`config.mk`:
```
export PLATFORM = ihp-sg13g2
export DESIGN_NAME = regfile_sequencer
export DESIGN_NICKNAME = d
export VERILOG_FILES = /design/src/rtl/regfile_sequencer.sv
export SDC_FILE = /design/constraint.sdc
export NUM_CORES = 1
export LEC_CHECK = 0
export BUFFER_PORTS_ARGS = -buffer_cell sg13g2_buf_2
export CAP_MARGIN = 20
export CORE_ASPECT_RATIO = 1.1
export CORE_UTILIZATION = 44
export CTS_CLUSTER_DIAMETER = 200
export CTS_CLUSTER_SIZE = 6
export DETAILED_ROUTE_END_ITERATION = 10
export PLACE_DENSITY = 0.83
export RECOVER_POWER = 50
export SETUP_SLACK_MARGIN = 0.5
export SLEW_MARGIN = 5
export SYNTH_ARGS = -nofsm -noshare
export SYNTH_HDL_FRONTEND = slang
export SYNTH_SLANG_ARGS = --single-unit
```
`constraint.sdc`:
```
create_clock -name clk_i -period 1.4 [get_ports clk_i]
set_input_delay 0.42 -clock clk_i [delete_from_list [all_inputs] [get_ports clk_i]]
set_output_delay 0.42 -clock clk_i [all_outputs]
set_load 0.02 [all_outputs]
```
`src/rtl/regfile_sequencer.sv`:
```
// Register-file control sequencer: write/read strobe timing, writeback arbitration, lock scoreboard.
// Optional REGFILE_SEQ_LOCK_EN enables the per-register lock scoreboard and hazard stalls.
module regfile_sequencer #(
    parameter int NumRegs = 32
) (
    input  logic               clk_i,
    input  logic               rst_ni,

    input  logic               issue_valid_i,
    output logic               issue_ready_o,
    input  logic [4:0]         issue_raddr_a_i,
    input  logic [4:0]         issue_raddr_b_i,
    input  logic               issue_use_a_i,
    input  logic               issue_use_b_i,
    input  logic [4:0]         issue_waddr_i,
    input  logic               issue_lock_i,
    output logic               rdata_valid_o,

    input  logic               wb_alu_valid_i,
    input  logic               wb_lsu_valid_i,
    input  logic [4:0]         wb_alu_addr_i,
    input  logic [4:0]         wb_lsu_addr_i,
    output logic               wb_alu_ready_o,
    output logic               wb_lsu_ready_o,

    output logic               rf_en_r_o,
    output logic               rf_en_w_o,
    output logic               rf_req_ra_o,
    output logic               rf_req_rb_o,
    output logic               rf_req_w_o,
    output logic [4:0]         rf_raddr_a_o,
    output logic [4:0]         rf_raddr_b_o,
    output logic [4:0]         rf_waddr_o,
    output logic               rf_soursel_o,

    output logic [NumRegs-1:0] lock_o
);

    typedef enum logic [2:0] {
        IDLE,
        W_SETUP,
        W_STROBE,
        R_SETUP,
        R_STROBE,
        R_DONE
    } state_e;

    state_e     state_q, state_d;
    logic       last_alu_q, last_alu_d;

    logic       wb_any;
    logic       grant_alu;
    logic       hazard;
    logic       accept;

    logic       en_r_d, en_w_d;
    logic       req_ra_d, req_rb_d, req_w_d;
    logic [4:0] raddr_a_d, raddr_b_d, waddr_d;
    logic       soursel_d;
    logic       rdata_valid_d;
    logic       alu_ready_d, lsu_ready_d;

    assign wb_any    = wb_alu_valid_i | wb_lsu_valid_i;
    // On contention, grant whichever source did not win last time.
    assign grant_alu = (wb_alu_valid_i & wb_lsu_valid_i) ? ~last_alu_q
                                                         : wb_alu_valid_i;

    assign issue_ready_o = (state_q == IDLE) & ~wb_any & ~hazard;
    assign accept        = issue_valid_i & issue_ready_o;

`ifdef REGFILE_SEQ_LOCK_EN
    logic [NumRegs-1:0] lock_q;

    assign hazard = (issue_use_a_i & lock_q[issue_raddr_a_i])
                  | (issue_use_b_i & lock_q[issue_raddr_b_i])
                  | (issue_lock_i  & lock_q[issue_waddr_i]);

    // Clear only in W_STROBE, set only on accept in IDLE: never both at once.
    always_ff @(posedge clk_i or negedge rst_ni) begin
        if (!rst_ni) begin
            lock_q <= '0;
        end else begin
            if (state_q == W_STROBE) begin
                lock_q[rf_waddr_o] <= 1'b0;
            end
            if (accept && issue_lock_i && (issue_waddr_i != 5'd0)) begin
                lock_q[issue_waddr_i] <= 1'b1;
            end
        end
    end

    assign lock_o = lock_q;
`else
    logic unused_lock;

    assign hazard      = 1'b0;
    assign lock_o      = '0;
    assign unused_lock = ^{issue_lock_i, issue_waddr_i};
`endif

    always_comb begin
        state_d       = state_q;
        last_alu_d    = last_alu_q;
        en_r_d        = 1'b0;
        en_w_d        = 1'b0;
        req_ra_d      = 1'b0;
        req_rb_d      = 1'b0;
        req_w_d       = 1'b0;
        raddr_a_d     = rf_raddr_a_o;
        raddr_b_d     = rf_raddr_b_o;
        waddr_d       = rf_waddr_o;
        soursel_d     = rf_soursel_o;
        rdata_valid_d = 1'b0;
        alu_ready_d   = 1'b0;
        lsu_ready_d   = 1'b0;

        unique case (state_q)
            IDLE: begin
                if (wb_any) begin
                    state_d    = W_SETUP;
                    last_alu_d = grant_alu;
                    soursel_d  = grant_alu;
                    waddr_d    = grant_alu ? wb_alu_addr_i : wb_lsu_addr_i;
                    req_w_d    = (waddr_d != 5'd0);
                end else if (accept) begin
                    state_d   = R_SETUP;
                    raddr_a_d = issue_raddr_a_i;
                    raddr_b_d = issue_raddr_b_i;
                    req_ra_d  = issue_use_a_i;
                    req_rb_d  = issue_use_b_i;
                end
            end
            W_SETUP: begin
                state_d     = W_STROBE;
                en_w_d      = 1'b1;
                req_w_d     = rf_req_w_o;
                alu_ready_d = rf_soursel_o;
                lsu_ready_d = ~rf_soursel_o;
            end
            W_STROBE: begin
                state_d = IDLE;
            end
            R_SETUP: begin
                state_d  = R_STROBE;
                en_r_d   = 1'b1;
                req_ra_d = rf_req_ra_o;
                req_rb_d = rf_req_rb_o;
            end
            R_STROBE: begin
                state_d       = R_DONE;
                rdata_valid_d = 1'b1;
            end
            R_DONE: begin
                state_d = IDLE;
            end
            default: begin
                state_d = IDLE;
            end
        endcase
    end

    always_ff @(posedge clk_i or negedge rst_ni) begin
        if (!rst_ni) begin
            state_q    <= IDLE;
            last_alu_q <= 1'b1;
        end else begin
            state_q    <= state_d;
            last_alu_q <= last_alu_d;
        end
    end

    // Registered outputs carry the values of the state being entered.
    always_ff @(posedge clk_i or negedge rst_ni) begin
        if (!rst_ni) begin
            rf_en_r_o      <= 1'b0;
            rf_en_w_o      <= 1'b0;
            rf_req_ra_o    <= 1'b0;
            rf_req_rb_o    <= 1'b0;
            rf_req_w_o     <= 1'b0;
            rf_raddr_a_o   <= 5'd0;
            rf_raddr_b_o   <= 5'd0;
            rf_waddr_o     <= 5'd0;
            rf_soursel_o   <= 1'b0;
            rdata_valid_o  <= 1'b0;
            wb_alu_ready_o <= 1'b0;
            wb_lsu_ready_o <= 1'b0;
        end else begin
            rf_en_r_o      <= en_r_d;
            rf_en_w_o      <= en_w_d;
            rf_req_ra_o    <= req_ra_d;
            rf_req_rb_o    <= req_rb_d;
            rf_req_w_o     <= req_w_d;
            rf_raddr_a_o   <= raddr_a_d;
            rf_raddr_b_o   <= raddr_b_d;
            rf_waddr_o     <= waddr_d;
            rf_soursel_o   <= soursel_d;
            rdata_valid_o  <= rdata_valid_d;
            wb_alu_ready_o <= alu_ready_d;
            wb_lsu_ready_o <= lsu_ready_d;
        end
    end

endmodule

```
==> run_results.csv, run 1 <==
group,metric,value,unit
placed_design,place.port_buffers,51,
floorplanning,ios,90,
clocking,cts_hold_buffers,0,
setup_path,timing.critical_path.from_type,"input pin",
floorplanning,die_width,104.9,µm
setup_path,cp_max_fo,7,
setup_path,regToRegEndpoint,"rf_req_w_o",
worst_hold_path,min-delay-path-class,"reg2reg",
sta,fin_skew,4.383,ps
sta,maxClockFrequency,0.8056,GHz
synth,synthXorXnorAreaFrac,0,
sta,slew_violations,0,
clocking,clk-insertion-delay-late,190,ps
sta,final.period_utilization,0.8866,
power_and_ir_drop,max_vdd_drop,5.347,mV
global_routing,grtUsagemetal2,0.1593,
setup_path,cp.arrival,820,ps
synth,synth.yosys.seq_area_share,0.5802,
global_routing,grt_util_metal3,0.09406,
clocking,cts_htree_levels,2,
power_and_ir_drop,p_leak,126.5,nW
power_and_ir_drop,pwr_density_cell,984.1,mW/mm²
finish,insertedDiodeCount,0,
sta,max_slew.worst_pin.slew,221.2,ps
routing,route.vias.total,995,
setup_path,cpMaxStageDelayCell,"sg13g2_nor4_2",
clocking,tritoncts,"done",
synth,synthMuxAreaShare,0.1558,
clocking,cts-root-to-sink-buffers,2,
sta,finalCriticalPeriod,1241,ps
routing,wire_per_inst,26.28,µm
sta,setup_repair_after_global_routing_missed_its_margin,"yes",
job,cap_violations,0,
floorplanning,core_area,0.004999,mm²
finish,design.final.nets,241,
synth,postSynthCellCount,122,
synth,synthesis.area,0.002364,mm²
global_routing,antenna_found_initial,0,
clocking,cts_made_buffers,5,
synth,dominant_combinational_cell_family_by_area_after_synthesis,"multiplexers",
clocking,clock_transition_at_the_register_clock_pins_on_the_worst_setup_and_hold_paths_after_cts,50,ps
sta,final_tns_setup,0,ps
clocking,numClockSinks,28,
sta,final_hold_viol_count,0,
routing,drc_errors,0,
worst_hold_path,min_delay_path_depth,2,
floorplanning,std_cell_rows,19,
finish,stdcell_area,0.003520,mm²
global_routing,vias_in_the_first_global_route,1032,
floorplanning,start_util,0.4730,
global_routing,global_routing_s_busiest_layer,"Metal2",
global_routing,globalRoute.totalOverflow,0,
setup_path,worst_case_reg_to_reg_path_depth,6,
setup_path,cp.buffers_inverters,2,
finish,final_layout_size_suffix_gt1_frac,0.4272,
worst_hold_path,hold_crit_start,"rf_req_ra_o",
global_routing,global_route_wire_length_before_repair,7668,µm
clocking,cts.root.buffer_cell,"sg13g2_buf_4",
global_routing,grt_max_degree,9,
floorplanning,die_height,111.9,µm
synth,yosysWarnings,1,
sta,timing.max_slew.rel_slack,0.9118,
floorplanning,floorplan.tapcells,0,
synth,yosys.area_share.simple,0.1036,
synth,post_synth_num_cell_types,24,
routing,drt-total-wl,5413,µm
synth,synthesis.area_per_instance,19.38,µm²
setup_path,setup.worst_path.class,"in2out",
placed_design,place_hpwl,4307,µm
routing,firstDrtPassIters,4,
run_status,run_status,"finished, final reports clean",
routing,detailedRoute.firstIterationViolations,40,
routing,antenna_left,0,
placed_design,placed_instance_area,0.002850,mm²
placed_design,globalplace.congestion,0.5686,
global_routing,groute.usage.overall,0.06138,
worst_hold_path,worst_hold_path_endpoint,"rf_req_ra_o",
sta,drv_fanout,0,
setup_path,rrSetupSlack,310,ps
setup_path,critical_path.reg2reg.startpoint,"state_q[1]",
setup_path,slowest_delay,150,ps
setup_path,worstSetupEndpointType,"primary output",
sta,setup_viol,0,
synth,ys_ff_latch,28,
finish,area_growth_syn_to_layout,48.89,%
setup_path,worst_ep_required_time,980,ps
floorplanning,design.die.area,0.01174,mm²
setup_path,critPathTopFamily,"buffers and inverters",
routing,post_drt_via_cell_ratio,4.830,
setup_path,crit_path_cell_trace,"buf_1 -> nor4_2 -> buf_2",
synth,synth_compound_gate_area_share,0.03145,
global_routing,global_route.usage.metal4,0,
-- worst max path at each step --
| stage | from | slack (ps) | cells past startpoint | to |
|---|---|---|---|---|
| 2_1_floorplan | wb_lsu_valid_i | 210 | 4 | rf_raddr_a_o[1] |
| 3_3_place_gp | wb_lsu_valid_i | 160 | 3 | issue_ready_o |
| 3_5_place_dp | wb_lsu_valid_i | 140 | 5 | rf_raddr_a_o[3] |
| 4_1_cts | state_q[1] | 200 | 3 | issue_ready_o |
| 5_1_grt | wb_alu_valid_i | 110 | 3 | issue_ready_o |
| 6_report | wb_alu_valid_i | 160 | 3 | issue_ready_o |
-- Yosys cell counts --
cell type	instances	area, µm²
sg13g2_or2_1	2	18.14
sg13g2_nor4_1	3	32.66
sg13g2_nand3_1	1	9.072
sg13g2_nor4_2	1	21.77
sg13g2_a22oi_1	1	10.85
sg13g2_and2_1	4	36.29
sg13g2_dfrbpq_1	28	1372
sg13g2_mux2_2	3	59.88
sg13g2_tielo	1	7.258
sg13g2_buf_8	1	23.59
sg13g2_inv_1	5	27.22
sg13g2_o21ai_1	3	27.22
sg13g2_nor3_1	1	9.072
sg13g2_nand2_1	4	29.03
sg13g2_mux2_1	17	308.4
sg13g2_a221oi_1	1	14.52
sg13g2_nor2b_1	3	27.22
sg13g2_buf_1	34	246.8
sg13g2_a21oi_1	1	9.072
sg13g2_or2_2	1	10.89
sg13g2_nor2_1	3	21.77
sg13g2_nand2b_1	2	18.14
sg13g2_nand2_2	1	10.89
sg13g2_a21o_1	1	12.70
-- per-stage QoR --
step	hold slack, ps	utilization	power (mW)	instances	setup slack, ps
after floorplan	269.4	-	2.251	153	211.0
after global placement	272.5	0.5702	2.534	177	164.9
after detailed placement	277.9	0.5702	2.584	177	142.3
after CTS	296.7	0.6559	3.260	188	201.7
after global routing	321.6	0.7042	3.613	206	106.5
final	297.4	0.7042	3.464	206	158.7
-- what timing repair did --
item,4_1_cts,5_1_grt
resized for setup,42,16
setup buffers,6,18
hold endpoints to repair,0,0
pin swaps,1,3
setup endpoints to repair,41,47
-- tightest hold or removal path, stage by stage, from the launching register on --
cell and delay, ps:
sg13g2_dfrbpq_1 180, sg13g2_nand2_1 40, sg13g2_o21ai_1 40
-- routing by layer --
metal   vias to the layer above  wire length (µm)
Metal5                        -                 0
Metal3                        6              2342
Metal2                      455              3045
Metal1                      534                 -
Metal4                        0                25
-- cell type report --
type                       instances  area (µm²)
fill                             219        1479
sequential                        28        1412
timing repair buffer              83        1072
multi-input combinational         53       704.0
tie                               32       232.2
clock buffer                       5       72.58
inverter                           5       27.22
-- where the power goes --
group | switching [mW] | internal [mW] | total [mW]
clock network | 0.157 | 0.132 | 0.289
registers | 0.154 | 1.61 | 1.77
logic | 0.546 | 0.862 | 1.41
total | 0.857 | 2.61 | 3.46
-- flip-flops by register name, summed over array words and instances, names as in the netlist --
register        cells
rf_raddr_a_o        5
rf_raddr_b_o        5
rf_waddr_o          5
state_q             3
last_alu_q          1
rdata_valid_o       1
rf_en_r_o           1
rf_en_w_o           1
rf_req_ra_o         1
rf_req_rb_o         1
rf_req_w_o          1
rf_soursel_o        1
wb_alu_ready_o      1
wb_lsu_ready_o      1
-- cells by family after synthesis --
| logic type | count (synthesis) |
|---|---|
| buffers and inverters | 40 |
| flip-flops | 28 |
| AND/OR/NAND/NOR | 26 |
| multiplexers | 20 |
| AO/OA/AOI/OAI | 7 |
| other | 1 |
-- placed cells by master (no fill, tap or decap), types with 2 or more instances in the layout --
| cell type | count |
|---|---|
| sg13g2_and2_1 | 3 |
| sg13g2_buf_1 | 31 |
| sg13g2_buf_2 | 27 |
| sg13g2_buf_4 | 6 |
| sg13g2_buf_8 | 23 |
| sg13g2_dfrbpq_1 | 6 |
| sg13g2_dfrbpq_2 | 22 |
| sg13g2_inv_1 | 5 |
| sg13g2_mux2_1 | 17 |
| sg13g2_mux2_2 | 3 |
| sg13g2_nand2_1 | 3 |
| sg13g2_nand2_2 | 2 |
| sg13g2_nand2b_1 | 2 |
| sg13g2_nor2_1 | 3 |
| sg13g2_nor2b_1 | 3 |
| sg13g2_nor4_1 | 2 |
| sg13g2_nor4_2 | 2 |
| sg13g2_o21ai_1 | 3 |
| sg13g2_or2_1 | 2 |
| sg13g2_tielo | 32 |
No activity file was read; power rests on OpenSTA's default activity.
==> run 2: changes to the inputs <==
Settings changed: CTS_BUF_LIST set to sg13g2_buf_16.
==> run 2 against run 1 <==
  * Hold slack worse by 12 ps
  * Sequential share of layout area is 1.8 points higher
  * Clock skew is 3.3 ps lower
  * Cell area is 6.5% lower
  * Count of clock-buffer cells in the layout stayed put
  * Combinational power is 28% lower
  * Critical path depth stayed put
  * Core utilization is 4.6 points lower
  * Critical path type unchanged
  * Largest cell class unchanged
==> run_results.csv, run 2 (synthesis results as in run 1) <==
group,metric,value,unit
setup_path,setup.worst_path.end,"issue_ready_o",
setup_path,cp_max_fo,5,
placed_design,preCtsSetupSlack,142.3,ps
routing,firstDrtPassIters,4,
clocking,cts.root.buffer_cell,"sg13g2_buf_16",
sta,setup_viol,0,
clocking,tritoncts,"done",
placed_design,place.port_buffers,51,
clocking,cts_made_buffers,5,
global_routing,vias_in_the_first_global_route,1014,
finish,stdcell_area,0.003290,mm²
sta,drv_fanout,0,
routing,drc_errors,0,
global_routing,groute.usage.overall,0.06352,
sta,max_slew.worst_pin.slew,220.8,ps
setup_path,rrSetupSlack,320,ps
finish,final_layout_size_suffix_gt1_frac,0.3316,
finish,area_growth_syn_to_layout,39.14,%
clocking,clk-insertion-delay-late,130,ps
power_and_ir_drop,pwr_density_cell,1050,mW/mm²
job,cap_violations,0,
sta,timing.max_slew.rel_slack,0.9119,
sta,setup_repair_after_global_routing_missed_its_margin,"yes",
routing,wire_per_inst,27.98,µm
floorplanning,floorplan.tapcells,0,
routing,drt-total-wl,5485,µm
floorplanning,design.die.area,0.01174,mm²
routing,detailedRoute.firstIterationViolations,51,
worst_hold_path,min-delay-path-class,"reg2reg",
floorplanning,core_area,0.004999,mm²
power_and_ir_drop,max_vdd_drop,1.303,mV
finish,reg_top3,"rf_raddr_a_o x5, rf_raddr_b_o x5, rf_waddr_o x5",
floorplanning,ios,90,
finish,mostFrequentLayoutCells,"41 x sg13g2_buf_2, 32 x sg13g2_tielo, 26 x sg13g2_buf_1",
routing,post_drt_via_cell_ratio,5.071,
floorplanning,die_height,111.9,µm
finish,final_common_cell,"sg13g2_buf_2",
sta,timing.final.ws_setup,204.2,ps
setup_path,worst_ep_required_time,980,ps
setup_path,setup.worst_path.class,"in2out",
power_and_ir_drop,p_leak,133.8,nW
setup_path,cp.arrival,780,ps
sta,final_hold_viol_count,0,
clocking,numClockSinks,28,
floorplanning,std_cell_rows,19,
sta,maxClockFrequency,0.8362,GHz
routing,route.vias.total,994,
setup_path,setup.worst_path.start,"wb_lsu_valid_i",
routing,antenna_left,0,
clocking,cts_htree_levels,2,
sta,finalCriticalPeriod,1196,ps
floorplanning,die_width,104.9,µm
clocking,clock_transition_at_the_register_clock_pins_on_the_worst_setup_and_hold_paths_after_cts,20,ps
finish,fill_cells,241,
global_routing,global_route_wire_length_before_repair,7754,µm
sta,final.period_utilization,0.8542,
sta,fin_skew,1.101,ps
placed_design,placed_instance_area,0.002850,mm²
setup_path,worstSetupEndpointType,"primary output",
global_routing,globalRoute.totalOverflow,0,
floorplanning,start_util,0.4730,
run_status,run_status,"finished, final reports clean",
clocking,cts-root-to-sink-buffers,2,
finish,insertedDiodeCount,0,
placed_design,dpl.cell_count,177,
sta,slew_violations,0,
setup_path,worst_case_reg_to_reg_path_depth,7,
sta,final_tns_setup,0,ps
placed_design,globalplace.congestion,0.5686,
setup_path,regToRegEndpoint,"rf_raddr_a_o[3]",
setup_path,timing.critical_path.from_type,"input pin",
placed_design,place_hpwl,4307,µm
setup_path,critical_path.reg2reg.startpoint,"state_q[0]",
global_routing,antenna_found_initial,0,
global_routing,grt_max_degree,9,
finish,design.final.nets,231,
finish,stdcell_count,196,
==> run 2: cell types whose count changed in the layout (fill, tap and decap cells not counted) <==
cell             previous run  this run
sg13g2_nor3_1               1         0
sg13g2_nor3_2               0         1
sg13g2_dfrbpq_1             6        25
sg13g2_buf_1               31        26
sg13g2_buf_2               27        41
sg13g2_buf_8               23         4
sg13g2_dfrbpq_2            22         3
sg13g2_buf_4                6         1
sg13g2_buf_16               1         6
==> run 2: stage by stage <==
step / hold WS (ps) / utilization / power (mW)
floorplan: 269.4 / - / 2.251
global placement: 272.5 / 0.5702 / 2.534
detailed placement: 277.9 / 0.5702 / 2.584
CTS: 286.9 / 0.6327 / 3.354
global route: 305.0 / 0.6581 / 3.604
finish: 285.6 / 0.6581 / 3.454
==> run 2: worst min-delay path by stage <==
stage / startpoint / end / slack, ps / cells after the start
5_1_grt: rf_req_ra_o / rf_req_ra_o / 310 / 2
2_1_floorplan: last_alu_q / last_alu_q / 270 / 2
3_3_place_gp: rf_soursel_o / wb_lsu_ready_o / 270 / 1
4_1_cts: rf_req_ra_o / rf_req_ra_o / 290 / 2
3_5_place_dp: rf_soursel_o / wb_lsu_ready_o / 280 / 1
6_report: rf_soursel_o / wb_lsu_ready_o / 290 / 1
==> run 2: layer usage <==
layer | vias up | track usage | routed length [µm]
Metal2 | 466 | 0.1663 | 3021
Metal3 | 14 | 0.09625 | 2358
Metal4 | 0 | 0 | 105
Metal5 | - | 0 | 0
Metal1 | 514 | - | -
==> run 2: final cells by class <==
cell class / count / area [µm²] / area share
inverter: 5 / 27.22 / 0.008274
tie: 32 / 232.2 / 0.07060
timing repair buffer: 73 / 714.9 / 0.2173
multi-input combinational: 53 / 711.2 / 0.2162
clock buffer: 5 / 226.8 / 0.06895
sequential: 28 / 1377 / 0.4186
==> run 2: what timing repair did <==
| action | in CTS | in global routing |
|---|---|---|
| setup buffers | 3 | 11 |
| pin swaps | 3 | 5 |
| gates resized for setup | 10 | 12 |
| endpoints found under the setup margin | 21 | 24 |
| hold buffers | 0 | 0 |
==> run 2: worst max-delay path, cell delays in order <==
cell           delay (ps)
sg13g2_buf_1          100
sg13g2_nor4_2         120
sg13g2_buf_2          140
==> run 2: power breakdown <==
part | total, mW | switching (mW) | internal (mW)
registers | 1.70 | 0.122 | 1.57
clock network | 0.735 | 0.215 | 0.520
logic | 1.02 | 0.526 | 0.498
total | 3.45 | 0.863 | 2.59
